$ cat src/rtl/ocmkai_swio_controller.sv
// rtl/ocmkai_swio_controller.sv - switched-I/O port controller routing host 0x40-0x4F accesses to one of four device slots
// Optional build macro: OCMKAI_SWIO_TIMEOUT_EN adds a device-ack timeout counter in the forwarding state.
module ocmkai_swio_controller #(
  parameter logic [7:0] DEV0_ID        = 8'd213,
  parameter logic [7:0] DEV1_ID        = 8'd8,
  parameter logic [7:0] DEV2_ID        = 8'd212,
  parameter logic [7:0] DEV3_ID        = 8'd254,
  parameter int         TIMEOUT_CYCLES = 64
) (
  input  logic        clk21m,
  input  logic        reset_n,
  input  logic        req,
  output logic        ack,
  input  logic        wrt,
  input  logic [7:0]  adr,
  input  logic [7:0]  dbo,
  output logic [7:0]  dbi,
  output logic [3:0]  dev_req,
  input  logic [3:0]  dev_ack,
  output logic        dev_wrt,
  output logic [3:0]  dev_adr,
  output logic [7:0]  dev_dbo,
  input  logic [31:0] dev_dbi,
  output logic [7:0]  sel_id,
  output logic        sel_valid
);

  typedef enum logic [2:0] {
    ST_IDLE,
    ST_LOCAL,
    ST_FWD,
    ST_DONE,
    ST_RELEASE
  } state_t;

  state_t      r_state;
  logic        r_loc_wrt;
  logic        r_loc_is_id;
  logic [7:0]  r_loc_data;
  logic [1:0]  r_slot;

  logic        w_hit;
  logic [1:0]  w_cur_slot;
  logic        w_new_valid;
  logic [3:0]  w_slot_onehot;
  logic [7:0]  w_slot_dbi;
  logic        w_slot_ack;
  logic        w_timeout;

  // The counter is 7 bits wide, so the limit must fit 1..128 cycles.
  if (TIMEOUT_CYCLES < 1 || TIMEOUT_CYCLES > 128) begin : g_timeout_range
    $error("TIMEOUT_CYCLES must be in 1..128");
  end

  // True when an ID equals any slot's ID.
  function automatic logic id_valid(input logic [7:0] id);
    return (id == DEV0_ID) || (id == DEV1_ID) || (id == DEV2_ID) || (id == DEV3_ID);
  endfunction

  // Slot index for an ID; lower slots win when IDs are duplicated.
  function automatic logic [1:0] id_slot(input logic [7:0] id);
    logic [1:0] s;
    if (id == DEV0_ID)      s = 2'd0;
    else if (id == DEV1_ID) s = 2'd1;
    else if (id == DEV2_ID) s = 2'd2;
    else                    s = 2'd3;
    return s;
  endfunction

  assign w_hit         = req && (adr[7:4] == 4'h4);
  assign w_cur_slot    = id_slot(sel_id);
  assign w_new_valid   = id_valid(r_loc_data);
  assign w_slot_onehot = 4'b0001 << r_slot;
  assign w_slot_dbi    = dev_dbi[{r_slot, 3'b000} +: 8];
  // Only an ack from the slot currently being driven counts.
  assign w_slot_ack    = dev_ack[r_slot] && dev_req[r_slot];

`ifdef OCMKAI_SWIO_TIMEOUT_EN
  localparam logic [6:0] TO_LAST = 7'(TIMEOUT_CYCLES - 1);
  logic [6:0] r_to_cnt;

  // Count cycles spent with a device request outstanding and unanswered.
  always_ff @(posedge clk21m or negedge reset_n) begin
    if (!reset_n) begin
      r_to_cnt <= '0;
    end else if ((r_state == ST_FWD) && (dev_req != 4'b0000) && !w_slot_ack) begin
      r_to_cnt <= r_to_cnt + 7'd1;
    end else begin
      r_to_cnt <= '0;
    end
  end

  assign w_timeout = (r_state == ST_FWD) && (dev_req != 4'b0000) && !w_slot_ack &&
                     (r_to_cnt == TO_LAST);
`else
  assign w_timeout = 1'b0;
`endif

  // Access sequencer: accepts a host request, serves it locally or via a slot, acks once.
  always_ff @(posedge clk21m or negedge reset_n) begin
    if (!reset_n) begin
      r_state     <= ST_IDLE;
      ack         <= 1'b0;
      dbi         <= 8'hFF;
      dev_req     <= 4'b0000;
      dev_wrt     <= 1'b0;
      dev_adr     <= 4'h0;
      dev_dbo     <= 8'h00;
      sel_id      <= 8'h00;
      sel_valid   <= 1'b0;
      r_loc_wrt   <= 1'b0;
      r_loc_is_id <= 1'b0;
      r_loc_data  <= 8'h00;
      r_slot      <= 2'd0;
    end else begin
      ack <= 1'b0;
      case (r_state)
        ST_IDLE: begin
          if (w_hit) begin
            if ((adr[3:0] != 4'h0) && sel_valid) begin
              // Slot is chosen from the ID as it stands when the request is accepted.
              r_slot  <= w_cur_slot;
              dev_wrt <= wrt;
              dev_adr <= adr[3:0];
              dev_dbo <= dbo;
              r_state <= ST_FWD;
            end else begin
              r_loc_wrt   <= wrt;
              r_loc_is_id <= (adr[3:0] == 4'h0);
              r_loc_data  <= dbo;
              r_state     <= ST_LOCAL;
            end
          end
        end
        ST_LOCAL: begin
          if (r_loc_wrt) begin
            // Writes to unmatched ports 0x41-0x4F are silently dropped.
            if (r_loc_is_id) begin
              sel_id    <= r_loc_data;
              sel_valid <= w_new_valid;
            end
          end else begin
            dbi <= (r_loc_is_id && sel_valid) ? ~sel_id : 8'hFF;
          end
          r_state <= ST_DONE;
        end
        ST_FWD: begin
          if (w_slot_ack) begin
            dev_req <= 4'b0000;
            dbi     <= w_slot_dbi;
            r_state <= ST_DONE;
          end else if (w_timeout) begin
            dev_req <= 4'b0000;
            dbi     <= 8'hFF;
            r_state <= ST_DONE;
          end else if (dev_req == 4'b0000) begin
            // Device request goes out one cycle after acceptance.
            dev_req <= w_slot_onehot;
          end
        end
        ST_DONE: begin
          ack     <= 1'b1;
          r_state <= ST_RELEASE;
        end
        ST_RELEASE: begin
          // Hold here until the host drops req so a held request acks only once.
          if (!req) begin
            r_state <= ST_IDLE;
          end
        end
        default: begin
          r_state <= ST_IDLE;
        end
      endcase
    end
  end

endmodule

$ cat config.mk
export PLATFORM = asap7
export DESIGN_NAME = ocmkai_swio_controller
export DESIGN_NICKNAME = d
export VERILOG_FILES = /design/src/rtl/ocmkai_swio_controller.sv
export SDC_FILE = /design/constraint.sdc
export NUM_CORES = 1
export LEC_CHECK = 0
export CELL_PAD_IN_SITES_DETAIL_PLACEMENT = 0
export CELL_PAD_IN_SITES_GLOBAL_PLACEMENT = 2
export CORE_MARGIN = 1.5
export CORE_UTILIZATION = 40
export CORNER = BC
export CTS_CLUSTER_DIAMETER = 20
export DETAILED_ROUTE_END_ITERATION = 8
export DONT_BUFFER_PORTS = 1
export HOLD_SLACK_MARGIN = 6.0
export PLACE_DENSITY = 0.91
export SYNTH_ARGS = -nofsm -noshare
export SYNTH_HDL_FRONTEND = slang
export SYNTH_SLANG_ARGS = --single-unit
$ cat constraint.sdc
# times in ps, capacitances in fF
create_clock -name clk21m -period 250 [get_ports clk21m]
set_input_delay 75 -clock clk21m [delete_from_list [all_inputs] [get_ports clk21m]]
set_output_delay 75 -clock clk21m [all_outputs]
set_load 2 [all_outputs]
**Word-level counts from Yosys, hierarchy flattened**

Index checks and enable logic that the tools add are counted.

- Register bits: 50
- Output and inout bits: 35
- Logic and storage cells: 72

- Magnitude comparators: 1
- Reduce and logical (&&, ||, !) cells: 19
- Eq/ne operators: 16
- Shift-type cells: 2
- Bitwise gates (word level): 2
- Muxes and demuxes: 19

Operator list:

| cell | count |
|---|---|
| 8-bit equality test (second input constant) | 5 |
| 32-bit by 6-bit variable part select with 8-bit output | 1 |
| 8-bit two-way mux | 3 |
| 8-bit by 4-bit equality test with 1-bit output (second input constant) | 2 |
| 8-bit one-hot mux with 2 select lines | 1 |
| 3-bit one-hot mux with 5 select lines | 1 |
| 3-bit AND reduction | 5 |
| 3-bit two-way mux | 3 |
| 4-bit logical NOT | 2 |
| 4-bit two-way mux | 2 |
| 2-bit inequality test (second input constant) | 4 |
| 8-bit inverter | 1 |
| 3-bit by 2-bit equality test with 1-bit output (second input constant) | 2 |
| 2-bit two-way mux | 3 |
| 1-bit binary-select mux with 2-bit select | 2 |
| 4-bit by 3-bit equality test with 1-bit output (second input constant) | 1 |
| 1-bit logical AND | 4 |
| 1-bit two-way mux | 4 |
| 2-bit nonzero test | 2 |
| 4-bit nonzero test | 1 |
| 1-bit by 2-bit left shift with 4-bit output (first input constant) | 1 |
| 3-bit by 1-bit equality test with 1-bit output (second input constant) | 1 |
| 3-bit equality test (second input constant) | 1 |
| 3-bit logical NOT | 1 |
| other kinds (4) | 6 |

**Longest topological paths before layout**

Gate-level depths: netlist (run 1).

- Word-level depth: 5
- Gate-level depth with buffers: 8

**Worst setup path after synthesis (run 1)**

Ideal clock, no wire load.

- Path type: input -> register
- Start point: in adr[5]
- End point: reg dev_adr[0]
- Buffers on the path: 1
- Required time: 235.2 ps
- Data arrival time: 198.1 ps
- Cell stages on the path: 6
- Path slack: 37.1 ps
- Setup time: 14.8 ps
- Path through: INVx1 > AND4x1 > AND5x2 > BUFx2 > AND2x2 > AO21x1

- Longest elaborated chain between the ends: 3

Ends and longest elaborated chain:

| item | RTL line | text |
|---|---|---|
| start, declared | 15 | `input logic [7:0] adr,` |
| 4-bit by 3-bit equality test with 1-bit output | 70 | `assign w_hit = req && (adr[7:4] == 4'h4);` |
| 1-bit logical AND | 70 |  |
| 3-bit AND reduction (no line) | n/a |  |
| end signal, assigned | 124 | `dev_adr <= adr[3:0];` |
| end, declared | 21 | `output logic [3:0] dev_adr,` |

Every way passes these cells.
A chain may end at the register's enable or synchronous reset.

**Final worst setup path (run 1)**

- Start point: reg r_slot[1]
- End point: reg dev_req[1]

- Longest elaborated chain between the ends: 5

Ends and longest elaborated chain:

| item | RTL line | text |
|---|---|---|
| start, declared | 40 | `logic [1:0] r_slot;` |
| start signal, assigned | 122 | `r_slot <= w_cur_slot;` |
| 1-bit binary-select mux with 2-bit select | 76 | `assign w_slot_ack = dev_ack[r_slot] && dev_req[r_slot];` |
| 1-bit two-way mux (not written as such) | 76 |  |
| 1-bit logical AND | 76 |  |
| 2-bit nonzero test (no line) | n/a |  |
| 2-bit AND reduction (no line) | n/a |  |
| end signal, assigned | 158 | `dev_req <= w_slot_onehot;` |
| end, declared | 18 | `output logic [3:0] dev_req,` |

Parallel ways exist; a longest one is shown, timed or not. The select of a mux whose other input is x is not followed.

==> results of run 1 <==
cell usage in the layout, fill, tap and decap left out, types with 2 or more instances in the layout:
cell                     Yosys  routed
AND2x2_ASAP7_75t_R          28      28
AND3x1_ASAP7_75t_R           7       7
AND4x1_ASAP7_75t_R           8       8
AND5x1_ASAP7_75t_R           3       3
AO21x1_ASAP7_75t_R          28      28
AO32x1_ASAP7_75t_R          14      14
AOI21x1_ASAP7_75t_R         10      10
AOI22x1_ASAP7_75t_R          8       8
BUFx2_ASAP7_75t_R           11       6
BUFx3_ASAP7_75t_R            4       6
DFFASRHQNx1_ASAP7_75t_R     50      50
INVx1_ASAP7_75t_R           42      42
INVx2_ASAP7_75t_R            3       3
INVx4_ASAP7_75t_R            1       2
NAND2x1_ASAP7_75t_R         13      13
NOR2x1_ASAP7_75t_R          23      23
OA21x2_ASAP7_75t_R          14      14
OAI21x1_ASAP7_75t_R          8       8
OR2x2_ASAP7_75t_R           16      16
OR4x1_ASAP7_75t_R            2       2
TIEHIx1_ASAP7_75t_R          1      50
power groups by stage:
stage,Sequential (mW),Combinational [mW],Clock [mW]
after floorplan,0.553,0.498,0
after CTS,0.575,0.515,0.176
after detailed placement,0.583,0.514,0
after global placement,0.582,0.512,0
final,0.573,0.508,0.173
after global routing,0.583,0.538,0.183
cells by family (layout without fill, tap and decap cells):
kind of cell	Yosys count	count (layout)	synth area share, %
AND/OR/NAND/NOR	104	104	23.01
other	1	50	0.1046
buffers and inverters	64	61	9.100
flip-flops	50	50	45.33
AO/OA/AOI/OAI	86	86	22.45
layer usage:
| layer | GRT usage (%) | part of all wire (%) | vias up |
|---|---|---|---|
| M4 | 3.344 | 14 | 28 |
| M5 | 1.649 | 3.5 | 0 |
| M7 | 0 | 0 | - |
| M1 | - | - | 1059 |
| M3 | 9.741 | 41 | 177 |
| M6 | 0 | 0 | 0 |
| M2 | 13.89 | 41 | 1503 |
per-stage QoR:
stage	power, mW	setup WS [ps]	util [%]
after global placement	1.094	31.72	44.07
after floorplan	1.051	37.09	-
after global routing	1.304	29.62	44.99
after detailed placement	1.097	30.09	44.07
final	1.254	33.97	44.99
after CTS	1.266	36.28	44.92
sequential cells by signal, indices dropped and copies added (netlist names):
signal	count
ack	1
dbi	8
dev_adr	4
dev_dbo	8
dev_req	4
dev_wrt	1
r_loc_data	8
r_loc_is_id	1
r_loc_wrt	1
r_slot	2
r_state	3
sel_id	8
sel_valid	1
worst max path at each step:
stage | endpoint | slack (ps) | cells past startpoint
floorplan | dev_adr[0] | 37 | 6
global placement | r_slot[1] | 32 | 5
detailed placement | r_slot[1] | 30 | 5
CTS | dev_req[1] | 36 | 6
global route | dev_req[3] | 30 | 6
finish | dev_req[1] | 34 | 6
cell type report:
type                    instances  area, um^2  area share [%]
well taps                      74       2.158           4.704
clock buffers                   7      0.7727           1.685
inverters                      46       2.100           4.577
repair buffers                  7      0.5978           1.303
tie cells                      50       2.187           4.768
flip-flops and latches         50       18.95           41.32
multi-input cells             190       19.01           41.45
clock inverters                 1     0.08748          0.1907
critical path, cell delays in order (launching register included):
cell	delay, ps
DFFASRHQNx1_ASAP7_75t_R	75
BUFx3_ASAP7_75t_R	25
INVx4_ASAP7_75t_R	6
AO21x1_ASAP7_75t_R	18
AO33x2_ASAP7_75t_R	34
NAND2x2_ASAP7_75t_R	18
AO32x1_ASAP7_75t_R	23
==> impl.org, run 1 <==
** Clock network
- Number of buffers added to fix hold violations after cts :: 0
- CTS built an H-tree with a depth of 2.
- The cell sitting at the root of the clock tree is a BUFx2_ASAP7_75t_R.
- Number of gates resized after CTS :: 0
- For the worst-skew pair, the clock arrives at the later sink with an insertion delay of around 43 ps.
- # Post-CTS Setup Buffers :: 0
- Max Buffers Root-to-Sink :: 2
- TritonCTS built the clock tree.
- Clock-pin slew was measured on the worst setup and hold paths at around 35 ps.
- Clk sinks :: 50
- In this run, CTS created clock tree buffers numbering 5.

** Floorplan
- Starting density of the core :: 41.01%
- Measured along the y axis, the die boundary spans approximately 13 um.
- The floorplan step defined a core boundary enclosing about 100 um^2.
- In this run the horizontal extent of the chip is 13.22 um.
- Pin placement for this block handled 91 I/O pins.
- The floorplan step defined a die boundary enclosing 174.9 um^2.
- Standard-cell row count :: 37

** STA
- Setup repair after global routing left no endpoint under its margin.
- The number of max-slew violations in the final report came to 0.
- Worst Skew :: 4.877 ps
- Hold is met by around 8.7 ps.
- Period utilization :: 86.41%
- Total negative slack :: 0 ps
- Worst slew margin relative to its limit :: 72.82%
- Timing would allow up to 4.629 GHz.
- The final hold violation count was 0.
- Setup violations remaining at the end of the flow were counted as 0.
- Crit path time final :: 216.0 ps
- Worst-margin pin slew :: 86.99 ps

** Critical path
- RR Startpoint :: r_slot[1]
- FF-to-FF End :: dev_req[1]
- Source of the critical timing path :: r_slot[1]
- The worst register-to-register path has a depth of 6.
- In this run the worst path has a maximum fanout of 12.
- Required arrival time at the worst endpoint :: 278 ps
- Internal reg-to-reg setup slack :: 34 ps
- Category of the most critical setup path :: flop to flop
- Element type at the critical path start :: flop
- CP endpoint kind :: flop
- For the worst setup path, the data arrival time is 244 ps.

** Cells and area
- Post-synthesis to final-layout area growth :: 9.694%
- Non-filler instance count after layout :: 425
- Antenna Cells :: 0
- Final net count :: around 410
- Share of final-layout standard cells stronger than drive strength 1 :: 23.36%
- The layout has 555 filler cells.
- The finished cells cover 45.87 um^2.

** Yosys
- Top cells by instance count after synthesis :: DFFASRHQNx1_ASAP7_75t_R (50), INVx1_ASAP7_75t_R (42), AND2x2_ASAP7_75t_R (28), AO21x1_ASAP7_75t_R (28), NOR2x1_ASAP7_75t_R (23)
- Post-Syn Area :: 41.82 um^2
- Average cell area after synthesis :: 0.1371 um^2
- In the synthesized netlist the async set-or-reset flop fraction comes to 100.0%.
- The number of different library cells used by synthesis comes to 31.
- Count leader, synth :: DFFASRHQNx1_ASAP7_75t_R
- Among all flip-flop cells after synthesis, the most frequent one is DFFASRHQNx1_ASAP7_75t_R.
- Number of register bits inferred by synthesis :: 50
- Synthesis handed over a netlist of 305 instances.
- Portion of synthesized cell area occupied by the leading cell type :: 45.33%
- Cell taking the most area after synthesis :: DFFASRHQNx1_ASAP7_75t_R
- For this run, the number of Yosys warnings is 1.
- Yosys attributes the largest share of cell area to DFFASRHQNx1_ASAP7_75t_R (45%), AND2x2_ASAP7_75t_R (5.9%), AO21x1_ASAP7_75t_R (5.9%).
- After synthesis, flip-flops and latches occupy a little under half of the total area.

** Drt
- In the routed layout, each cell is associated on average with a via count of 6.511.
- The pre-antenna-repair detailed-routing pass consisted of 2 iterations.
- Remaining antenna violation count :: 0
- For this block, the initial DRC count from the detailed router was 66.
- Wire segments on M3 add up to 346 um in the final route.
- The routed layout has 2,767 vias.
- After detailed routing, the M4 layer carries around 120 um of wire.
- # DRC :: 0
- Wirelength per Cell :: 2.002 um
- Post-route M2 wirelength :: 353 um
- After detailed routing, the total wire length is ~850 um.

** Power and ir drop
- Total power per unit cell area :: ~27,000 nW/um^2
- Cell-internal power :: 0.7703 mW
- P_leak :: between 20 and 25 nW
- The share of total power dissipated in the clock network is about 14%.
- Net switching power figure :: 0.4835 mW
- Sw frac :: between 30% and 40%
- Reg power frac :: 45.7%
- Combinational logic burns between 40% and 50% of the power.
- IR Drop Worst-Case VDD :: 5218 uV

** GRT
- The via count of the first global-routing pass was 2,483.
- Largest net degree at the start of global routing :: between 50 and 60
- Global routing consumed, over all layers together, 5.758% of the routing resources.
- Global-route wire length before repair :: between 1 and 1.5 mm
- The total overflow left after global routing is 0.

** Outcome
- The run finished with clean final reports.

** Hold path
- Min-Delay Path Class :: input port to async pin

** Placement
- The number of placed instances, taps included, is 416.
- HPWL reported at the end of detailed placement :: about 700 um
- Number of buffers inserted by port buffering :: 0
- Placed Instance Area :: 44.94 um^2
- Routability cong. :: 0.5264

** Run
- Max-cap violations :: 0
(Power assumes the default switching activity.)
==> run 2, diff against run 1 <==
--- a/config.mk
+++ b/config.mk
@@ -15,6 +15,7 @@
 export DONT_BUFFER_PORTS = 1
 export HOLD_SLACK_MARGIN = 6.0
 export PLACE_DENSITY = 0.91
+export RECOVER_POWER = 50
 export SYNTH_ARGS = -nofsm -noshare
 export SYNTH_HDL_FRONTEND = slang
 export SYNTH_SLANG_ARGS = --single-unit
==> constraint.sdc (replaced) <==
# times in ps, capacitances in fF
create_clock -name clk21m -period 250 [get_ports clk21m]
set_input_delay 75 -clock clk21m [delete_from_list [all_inputs] [get_ports clk21m]]
set_output_delay 75 -clock clk21m [all_outputs]
set_load 5 [all_outputs]
==> run 2 against run 1 <==
Against the previous run:
- total power up 7.8%
- sequential cell count unchanged
- cell area about the same
- count of clock-buffer cells in the layout unchanged
- final cell count unchanged
- utilization about the same
- hold slack better by 4.0 ps
- sequential power about the same
- critical path depth down 1
- worst setup slack better by 0.81 ps
- combinational power up 18%
==> impl.org, run 2 (same netlist as run 1, synthesis figures left out) <==
** Drt
- Via count :: 2,787
- Detailed Routing Iterations Pass 1 :: 3
- Starting DRC count in detailed routing :: 93
- After detailed routing, the number of vias per cell comes to approximately 6.6.
- Wirelength per Cell :: 2.012 um
- Wirelength, routed :: 855 um
- In this run the remaining antenna-violating nets after routing total 0.
- For this run, design rule violations remaining after detail routing come to 0.

** Critical path
- Peak fanout along the critical path :: 16
- Data arrives at the worst endpoint at about 250 ps.
- The critical path in this run is classified as flop to flop.
- The critical path contains buffers and inverters numbering 2 combined.
- Family with the most delay on the worst path :: flip-flops
- Required arrival time at the worst endpoint :: ~280 ps
- The worst setup path is captured at a flop.
- Cell breakdown of the critical path :: INVx1 > NOR2x1 > AND5x2 > INVx2 > AO21x1
- Slowest library cell on the worst path :: DFFASRHQNx1_ASAP7_75t_R
- Element type at the critical path start :: flop
- For this run, the slowest stage of the critical path takes ~65 ps.

** Floorplan
- 91 I/O pins were placed.
- The die covers around 170 um^2.
- Die height :: 13.22 um
- Row generation in the floorplan step produced 37 rows.
- Once the floorplan was initialized, standard cells occupied ~41% of the core.
- Die W :: about 13 um
- Core area :: 102.0 um^2

** STA
- The number of max-slew violations in the final report was 0.
- Worst Skew :: ~4.8 ps
- Number of setup violations in the final report :: 0
- RSZ-0062 raised after global routing :: false
- Dividing the final minimum period by the clock period gives between 80% and 90%.
- Worst slew margin relative to its limit :: between 70% and 80%
- Timing would allow up to 4.646 GHz.
- Setup WS post-layout :: roughly 35 ps
- Number of hold violations in the final report :: 0
- Worst-margin pin slew :: ~90 ps
- The worst path in the final design needs a cycle of ~220 ps, including I/O delays and setup.
- In the final timing run, aggregate negative setup slack is 0 ps.

** Cells and area
- Final net count :: around 400
- From synthesis to final layout, the design area changed by 9.729%.
- Antenna Cells :: 0
- The library cells used most frequently in the layout, excluding fill and tap cells, are DFFASRHQNx1_ASAP7_75t_R (50), TIEHIx1_ASAP7_75t_R (50), INVx1_ASAP7_75t_R (44), AND2x2_ASAP7_75t_R (28), AO21x1_ASAP7_75t_R (28).
- Share of final-layout standard cells stronger than drive strength 1 :: 22.79%

** GRT
- Global-route wire length before repair :: 1.334 mm
- Largest net degree at the start of global routing :: 51
- Vias in the first global route :: 2,483
- Global routing used 5.820% of the available tracks.
- GR Overflow Total :: 0

** Hold path
- Min-Delay Path Class :: input port to async pin

** Power and ir drop
- Total power per unit cell area :: 29,470 nW/um^2
- P_leak :: 22.51 nW
- IR Drop Worst-Case VDD :: 6608 uV

** Outcome
- The flow ran to the end, and the final reports show no timing, DRC or antenna violations.

** Clock network
- At the later pin of the worst-skew pair, clock insertion delay measures 43 ps.
- Once the clock tree was built, the setup fixing pass inserted 0 buffers.
- Clock tree synthesis found a total of 50 sinks.
- TritonCTS created 5 clock buffers.
- Max Buffers Root-to-Sink :: 2
- Number of H-tree levels :: 2
- Clock-pin slew was measured on the worst setup and hold paths at 34 ps.
- TritonCTS built the clock tree.
- The tree is rooted in a BUFx2_ASAP7_75t_R.

** Placement
- Routability cong. :: 0.5262
- OpenSTA, run right after detailed placement, puts the worst setup slack at approximately 31 ps.
- Number of buffers inserted by port buffering :: 0
- HPWL reported at the end of detailed placement :: 685.4 um

** Run
- Max-cap violations :: 0
[run 2: changes by cell type in the layout (fill, tap and decap cells not counted)]
cell | before | now
INVx4_ASAP7_75t_R | 2 | 1
INVx2_ASAP7_75t_R | 3 | 1
INVx1_ASAP7_75t_R | 42 | 44
BUFx8_ASAP7_75t_R | 1 | 0
BUFx12_ASAP7_75t_R | 1 | 2
INVx3_ASAP7_75t_R | 0 | 1
[run 2: final timing paths]
| path | from | endpoint | slack, ps | cells past startpoint |
|---|---|---|---|---|
| setup / recovery | r_state[2] | dev_dbo[0] | 35 | 5 |
| hold / removal | reset_n | dev_dbo[7] | 13 | 0 |
| setup reg to reg | r_state[2] | dev_dbo[0] | 35 | 5 |
| hold reg to reg | r_loc_data[0] | sel_id[0] | 51 | 2 |
| max in group asynchronous | reset_n | dbi[0] | 194 | 0 |
| min in group clk21m | dbo[4] | r_loc_data[4] | 29 | 1 |
[run 2: power breakdown]
part	total, mW	internal [mW]	leakage [nW]	switching [mW]
Sequential	0.572	0.454	5.74	0.118
Combinational	0.599	0.241	16.0	0.358
Clock	0.181	0.0842	0.723	0.0966
Total	1.35	0.779	22.5	0.573
[run 2: layer usage]
metal / up-vias / global-route usage [%] / wire length (um)
M1: 1059 / - / -
M2: 1501 / 13.87 / 341
M3: 193 / 9.843 / 345
M4: 34 / 3.388 / 141
M5: 0 / 1.855 / 27
M6: 0 / 0 / 0
M7: - / 0 / 0
[run 2: what timing repair did]
action / 4_1_cts / 5_1_grt
setup endpoints to repair: 0 / 0
hold buffers: 0 / 1
gates resized for setup: 0 / 0
hold endpoints to repair: 0 / 6
[run 2: area by class of cell]
cell class	count	area (um^2)
Tap cell	74	2.158
Tie cell	50	2.187
Timing Repair Buffer	7	0.5978
Clock buffer	7	0.8311
Clock inverter	1	0.07290
Sequential cell	50	18.95
Multi-Input combinational cell	190	19.01
Inverter	46	2.070
Fill cell	532	56.07
[run 2: through the flow]
step                utilization (%)  hold WS [ps]  instance area, um^2  instances  power (mW)
finish                        45.00         12.73                45.88        425       1.352
global route                  45.00         6.849                45.88        425       1.406
CTS                           44.96         8.462                45.84        424       1.366
detailed placement            44.07         52.27                44.94        416       1.189
global placement              44.07         52.02                44.94        416       1.186
floorplan                         -         49.21                43.96        354       1.143
[run 2: worst reg2reg max path, stage delays in order (launching register included)]
cell and delay (ps):
DFFASRHQNx1_ASAP7_75t_R 65, INVx1_ASAP7_75t_R 23, NOR2x1_ASAP7_75t_R 22, AND5x2_ASAP7_75t_R 38, INVx2_ASAP7_75t_R 33, AO21x1_ASAP7_75t_R 22
==> run 3, diff against run 2 <==
--- a/config.mk
+++ b/config.mk
@@ -5,6 +5,7 @@
 export SDC_FILE = /design/constraint.sdc
 export NUM_CORES = 1
 export LEC_CHECK = 0
+export ABC_AREA = 1
 export CELL_PAD_IN_SITES_DETAIL_PLACEMENT = 0
 export CELL_PAD_IN_SITES_GLOBAL_PLACEMENT = 2
 export CORE_MARGIN = 1.5
==> run 3 against run 2 <==
Against the previous run:
- sequential share of layout area is 6.6 points lower
- clock power is 8% lower
- sequential power is 7.3% higher
- clock skew is 1.4 ps lower
- worst setup slack worse by 13 ps
- non-clock buffer count is 1 higher
- area after synthesis is 20% higher
- utilization is 0.92 points lower
- critical path depth is 2 higher
- via count is 16% higher
- total power is 44% higher
- largest power group unchanged
- highest routed layer unchanged
==> impl.org, run 3 <==
** STA
- Number of hold violations in the final report :: 0
- Headroom to the max-slew limit came out at between 60 and 70%.
- Achievable clock frequency :: between 4 and 5 GHz
- Setup repair after global routing left no endpoint under its margin.
- At the pin with the least slew margin, the transition time is 106.8 ps.
- Worst Skew :: 3.351 ps
- Period utilization :: 91.32%
- Fin. max-slew vios :: 0
- Number of setup violations in the final report :: 0
- Crit path time final :: 228.3 ps
- Total negative slack :: 0 ps

** GRT
- Vias in the first global route :: 3,050
- Global-route wire length before repair :: 1.574 mm
- GR Overflow Total :: 0
- Entering global routing, the biggest net connects 51 pins.
- Global routing used 6.158% of the available tracks.

** Critical path
- Data on the critical path arrives at its endpoint at ~260 ps.
- STA classifies the critical path endpoint as a flop.
- Element type at the critical path start :: flop
- Peak fanout along the critical path :: 9
- Data on the critical path is required at its endpoint by 282 ps.
- The critical path in this run is classified as flop to flop.

** Drt
- Remaining antenna violation count :: 0
- For this run, design rule violations remaining after detail routing come to 0.
- Before antenna repair, the detailed router went through 4 iterations.
- Via count :: 3,232
- After the first detailed-routing iteration, the DRC count stood at 76.
- In the routed layout, each cell is associated on average with a via count of 6.276.
- The routed design has ~1 mm of wire.
- Wirelength per Cell :: 1.946 um

** Clock network
- Clk sinks :: 50
- In this run the clock root is driven by a BUFx4_ASAP7_75t_R.
- Number of H-tree levels :: 2
- # Post-CTS Setup Buffers :: 0
- Clock latency on the worst-skew pair :: about 44 ps
- In this run, post-CTS repair resized a total of 0 instances.
- The longest clock path from root to sink contains 2 buffers.
- Clock-pin slew reported for the worst setup and hold paths after clock tree synthesis :: 21 ps
- CTS Buf Count :: 5
- TritonCTS built the clock tree.
- Number of buffers added to fix hold violations after cts :: 0

** Floorplan
- The floorplan step defined a core boundary enclosing 123.7 um^2.
- The die is 14.21 um tall.
- The floorplan step defined a die boundary enclosing roughly 200 um^2.
- From left edge to right edge, the die measures 14.21 um.
- For this configuration, the core starts out at a cell density of 40.60%.
- IO Count :: 91
- Standard-cell row count :: 41

** Outcome
- Outcome :: finished clean

** Power and ir drop
- IR Drop Worst-Case VDD :: approximately 16,000 uV
- Sequential cells account for 31.6% of the total power.
- In this run switching power makes up 52.43% of total power.
- Net switching power figure :: a little over 1 mW
- In this run the static leakage power is 27.22 nW.
- The clock network is responsible for 8.5% of the overall power.
- In this run the power density over the cells is 35,620 nW/um^2.
- Total power after layout :: 1.943 mW
- Internal power comes to 0.9241 mW.
- Combinational share of power :: 59.9%

** Placement
- Routability cong. :: 0.5332
- HPWL reported at the end of detailed placement :: 824.1 um
- Input and output buffers added on the ports amount to 0.

** Yosys
- Most area-consuming cells after synthesis :: DFFASRHQNx1_ASAP7_75t_R (38%), NAND2x1_ASAP7_75t_R (10%), NOR2x1_ASAP7_75t_R (9.2%)
- Average cell area after synthesis :: 0.1298 um^2
- Of all flip-flops after synthesis, the portion carrying an async set or reset was between 90% and 100%.
- By count the netlist is led by NAND2x1_ASAP7_75t_R (58), INVx1_ASAP7_75t_R (54), NOR2x1_ASAP7_75t_R (53).
- The mapped netlist covers 50.24 um^2.
- Portion of synthesized cell area occupied by the leading cell type :: 37.72%
- Number of register bits inferred by synthesis :: 50
- For this run, the register share of the synthesized area comes to a little under two fifths.
- Most frequently used flop master after synthesis :: DFFASRHQNx1_ASAP7_75t_R
- For this run, the number of Yosys warnings is 1.
- Cells after synthesis :: 387
- In this run, distinct cell masters in the synthesized netlist total 29.
- DFFASRHQNx1_ASAP7_75t_R takes more of the synthesized area than any other cell.
- By instance count, the leading cell after synthesis is NAND2x1_ASAP7_75t_R.

** Cells and area
- Leaving out fill and tap cells, the most frequent cell in the layout is NAND2x1_ASAP7_75t_R.
- Final net count :: 488
- Cells with a size suffix above 1 make up 9.931% of the layout.
- 0 antenna diodes ended up in the layout.
- After filler insertion, the fill cell instance count of the layout stands at 664.
- Top library cells by usage in the layout, fill and taps aside :: NAND2x1_ASAP7_75t_R (58), INVx1_ASAP7_75t_R (54), NOR2x1_ASAP7_75t_R (54), DFFASRHQNx1_ASAP7_75t_R (50), TIEHIx1_ASAP7_75t_R (50)
- Post-synthesis to final-layout area growth :: 8.560%

** Hold path
- The worst hold path belongs to the class input port to async pin.

** Run
- Max-cap violations :: 0
[run 3: power groups by stage]
stage	clock [mW]	combinational, mW	sequential, mW
2_1_floorplan	0	1.12	0.610
3_3_place_gp	0	1.16	0.624
3_5_place_dp	0	1.18	0.626
4_1_cts	0.171	1.18	0.616
5_1_grt	0.180	1.22	0.623
6_report	0.166	1.16	0.614
[run 3: logic make-up (layout without fill, tap and decap cells)]
group	after synthesis	after routing	synth area share (%)
flops	50	50	37.72
buf+inv	80	77	9.576
compound gates	102	102	22.46
simple gates	154	154	30.15
other cells	1	50	0.08706
[run 3: worst paths after layout]
kind | start | end | slack (ps) | cells after the start
setup / recovery | r_state[2] | dbi[0] | 22 | 7
hold / removal | reset_n | dev_req[3] | 12 | 0
setup reg to reg | r_state[2] | dbi[0] | 22 | 7
hold reg to reg | r_loc_data[4] | r_loc_data[4] | 39 | 1
max in group asynchronous | reset_n | dbi[3] | 194 | 0
min in group clk21m | dbo[1] | r_loc_data[1] | 27 | 2
[run 3: cell type report]
class | instances | area, um^2 | area share, %
Tie cell | 50 | 2.187 | 4.010
Sequential cell | 50 | 18.95 | 34.75
Inverter | 61 | 2.829 | 5.186
Multi-Input combinational cell | 256 | 26.38 | 48.36
Clock inverter | 3 | 0.4957 | 0.9088
Tap cell | 82 | 2.391 | 4.384
Timing Repair Buffer | 8 | 0.8019 | 1.470
Clock buffer | 5 | 0.5103 | 0.9356
[run 3: per-layer routing]
layer / up-vias / GRT usage (%) / wire (um)
M3: 187 / 12.16 / 454
M4: 44 / 2.314 / 109
M7: - / 0 / 0
M6: 0 / 0 / 0
M1: 1253 / - / -
M2: 1748 / 13.81 / 383
M5: 0 / 1.839 / 54
[run 3: critical path: stages, from the launching register on]
cell and delay (ps):
DFFASRHQNx1_ASAP7_75t_R 60, INVx2_ASAP7_75t_R 14, OR3x1_ASAP7_75t_R 46, NAND2x2_ASAP7_75t_R 23
NAND2x2_ASAP7_75t_R 22, INVx3_ASAP7_75t_R 24, NAND3x1_ASAP7_75t_R 13, NAND2x2_ASAP7_75t_R 10
[run 3: stage by stage]
stage / hold WS [ps] / cell area (um^2) / setup slack (ps) / util (%) / std cells
after global placement: 39.21 / 53.61 / 30.37 / 43.33 / 507
after detailed placement: 39.47 / 53.61 / 23.51 / 43.33 / 507
final: 11.84 / 54.54 / 21.70 / 44.08 / 515
after global routing: 10.37 / 54.54 / 11.65 / 44.08 / 515
after CTS: 10.40 / 54.62 / 21.26 / 44.14 / 515
after floorplan: 38.03 / 52.39 / 53.20 / - / 436
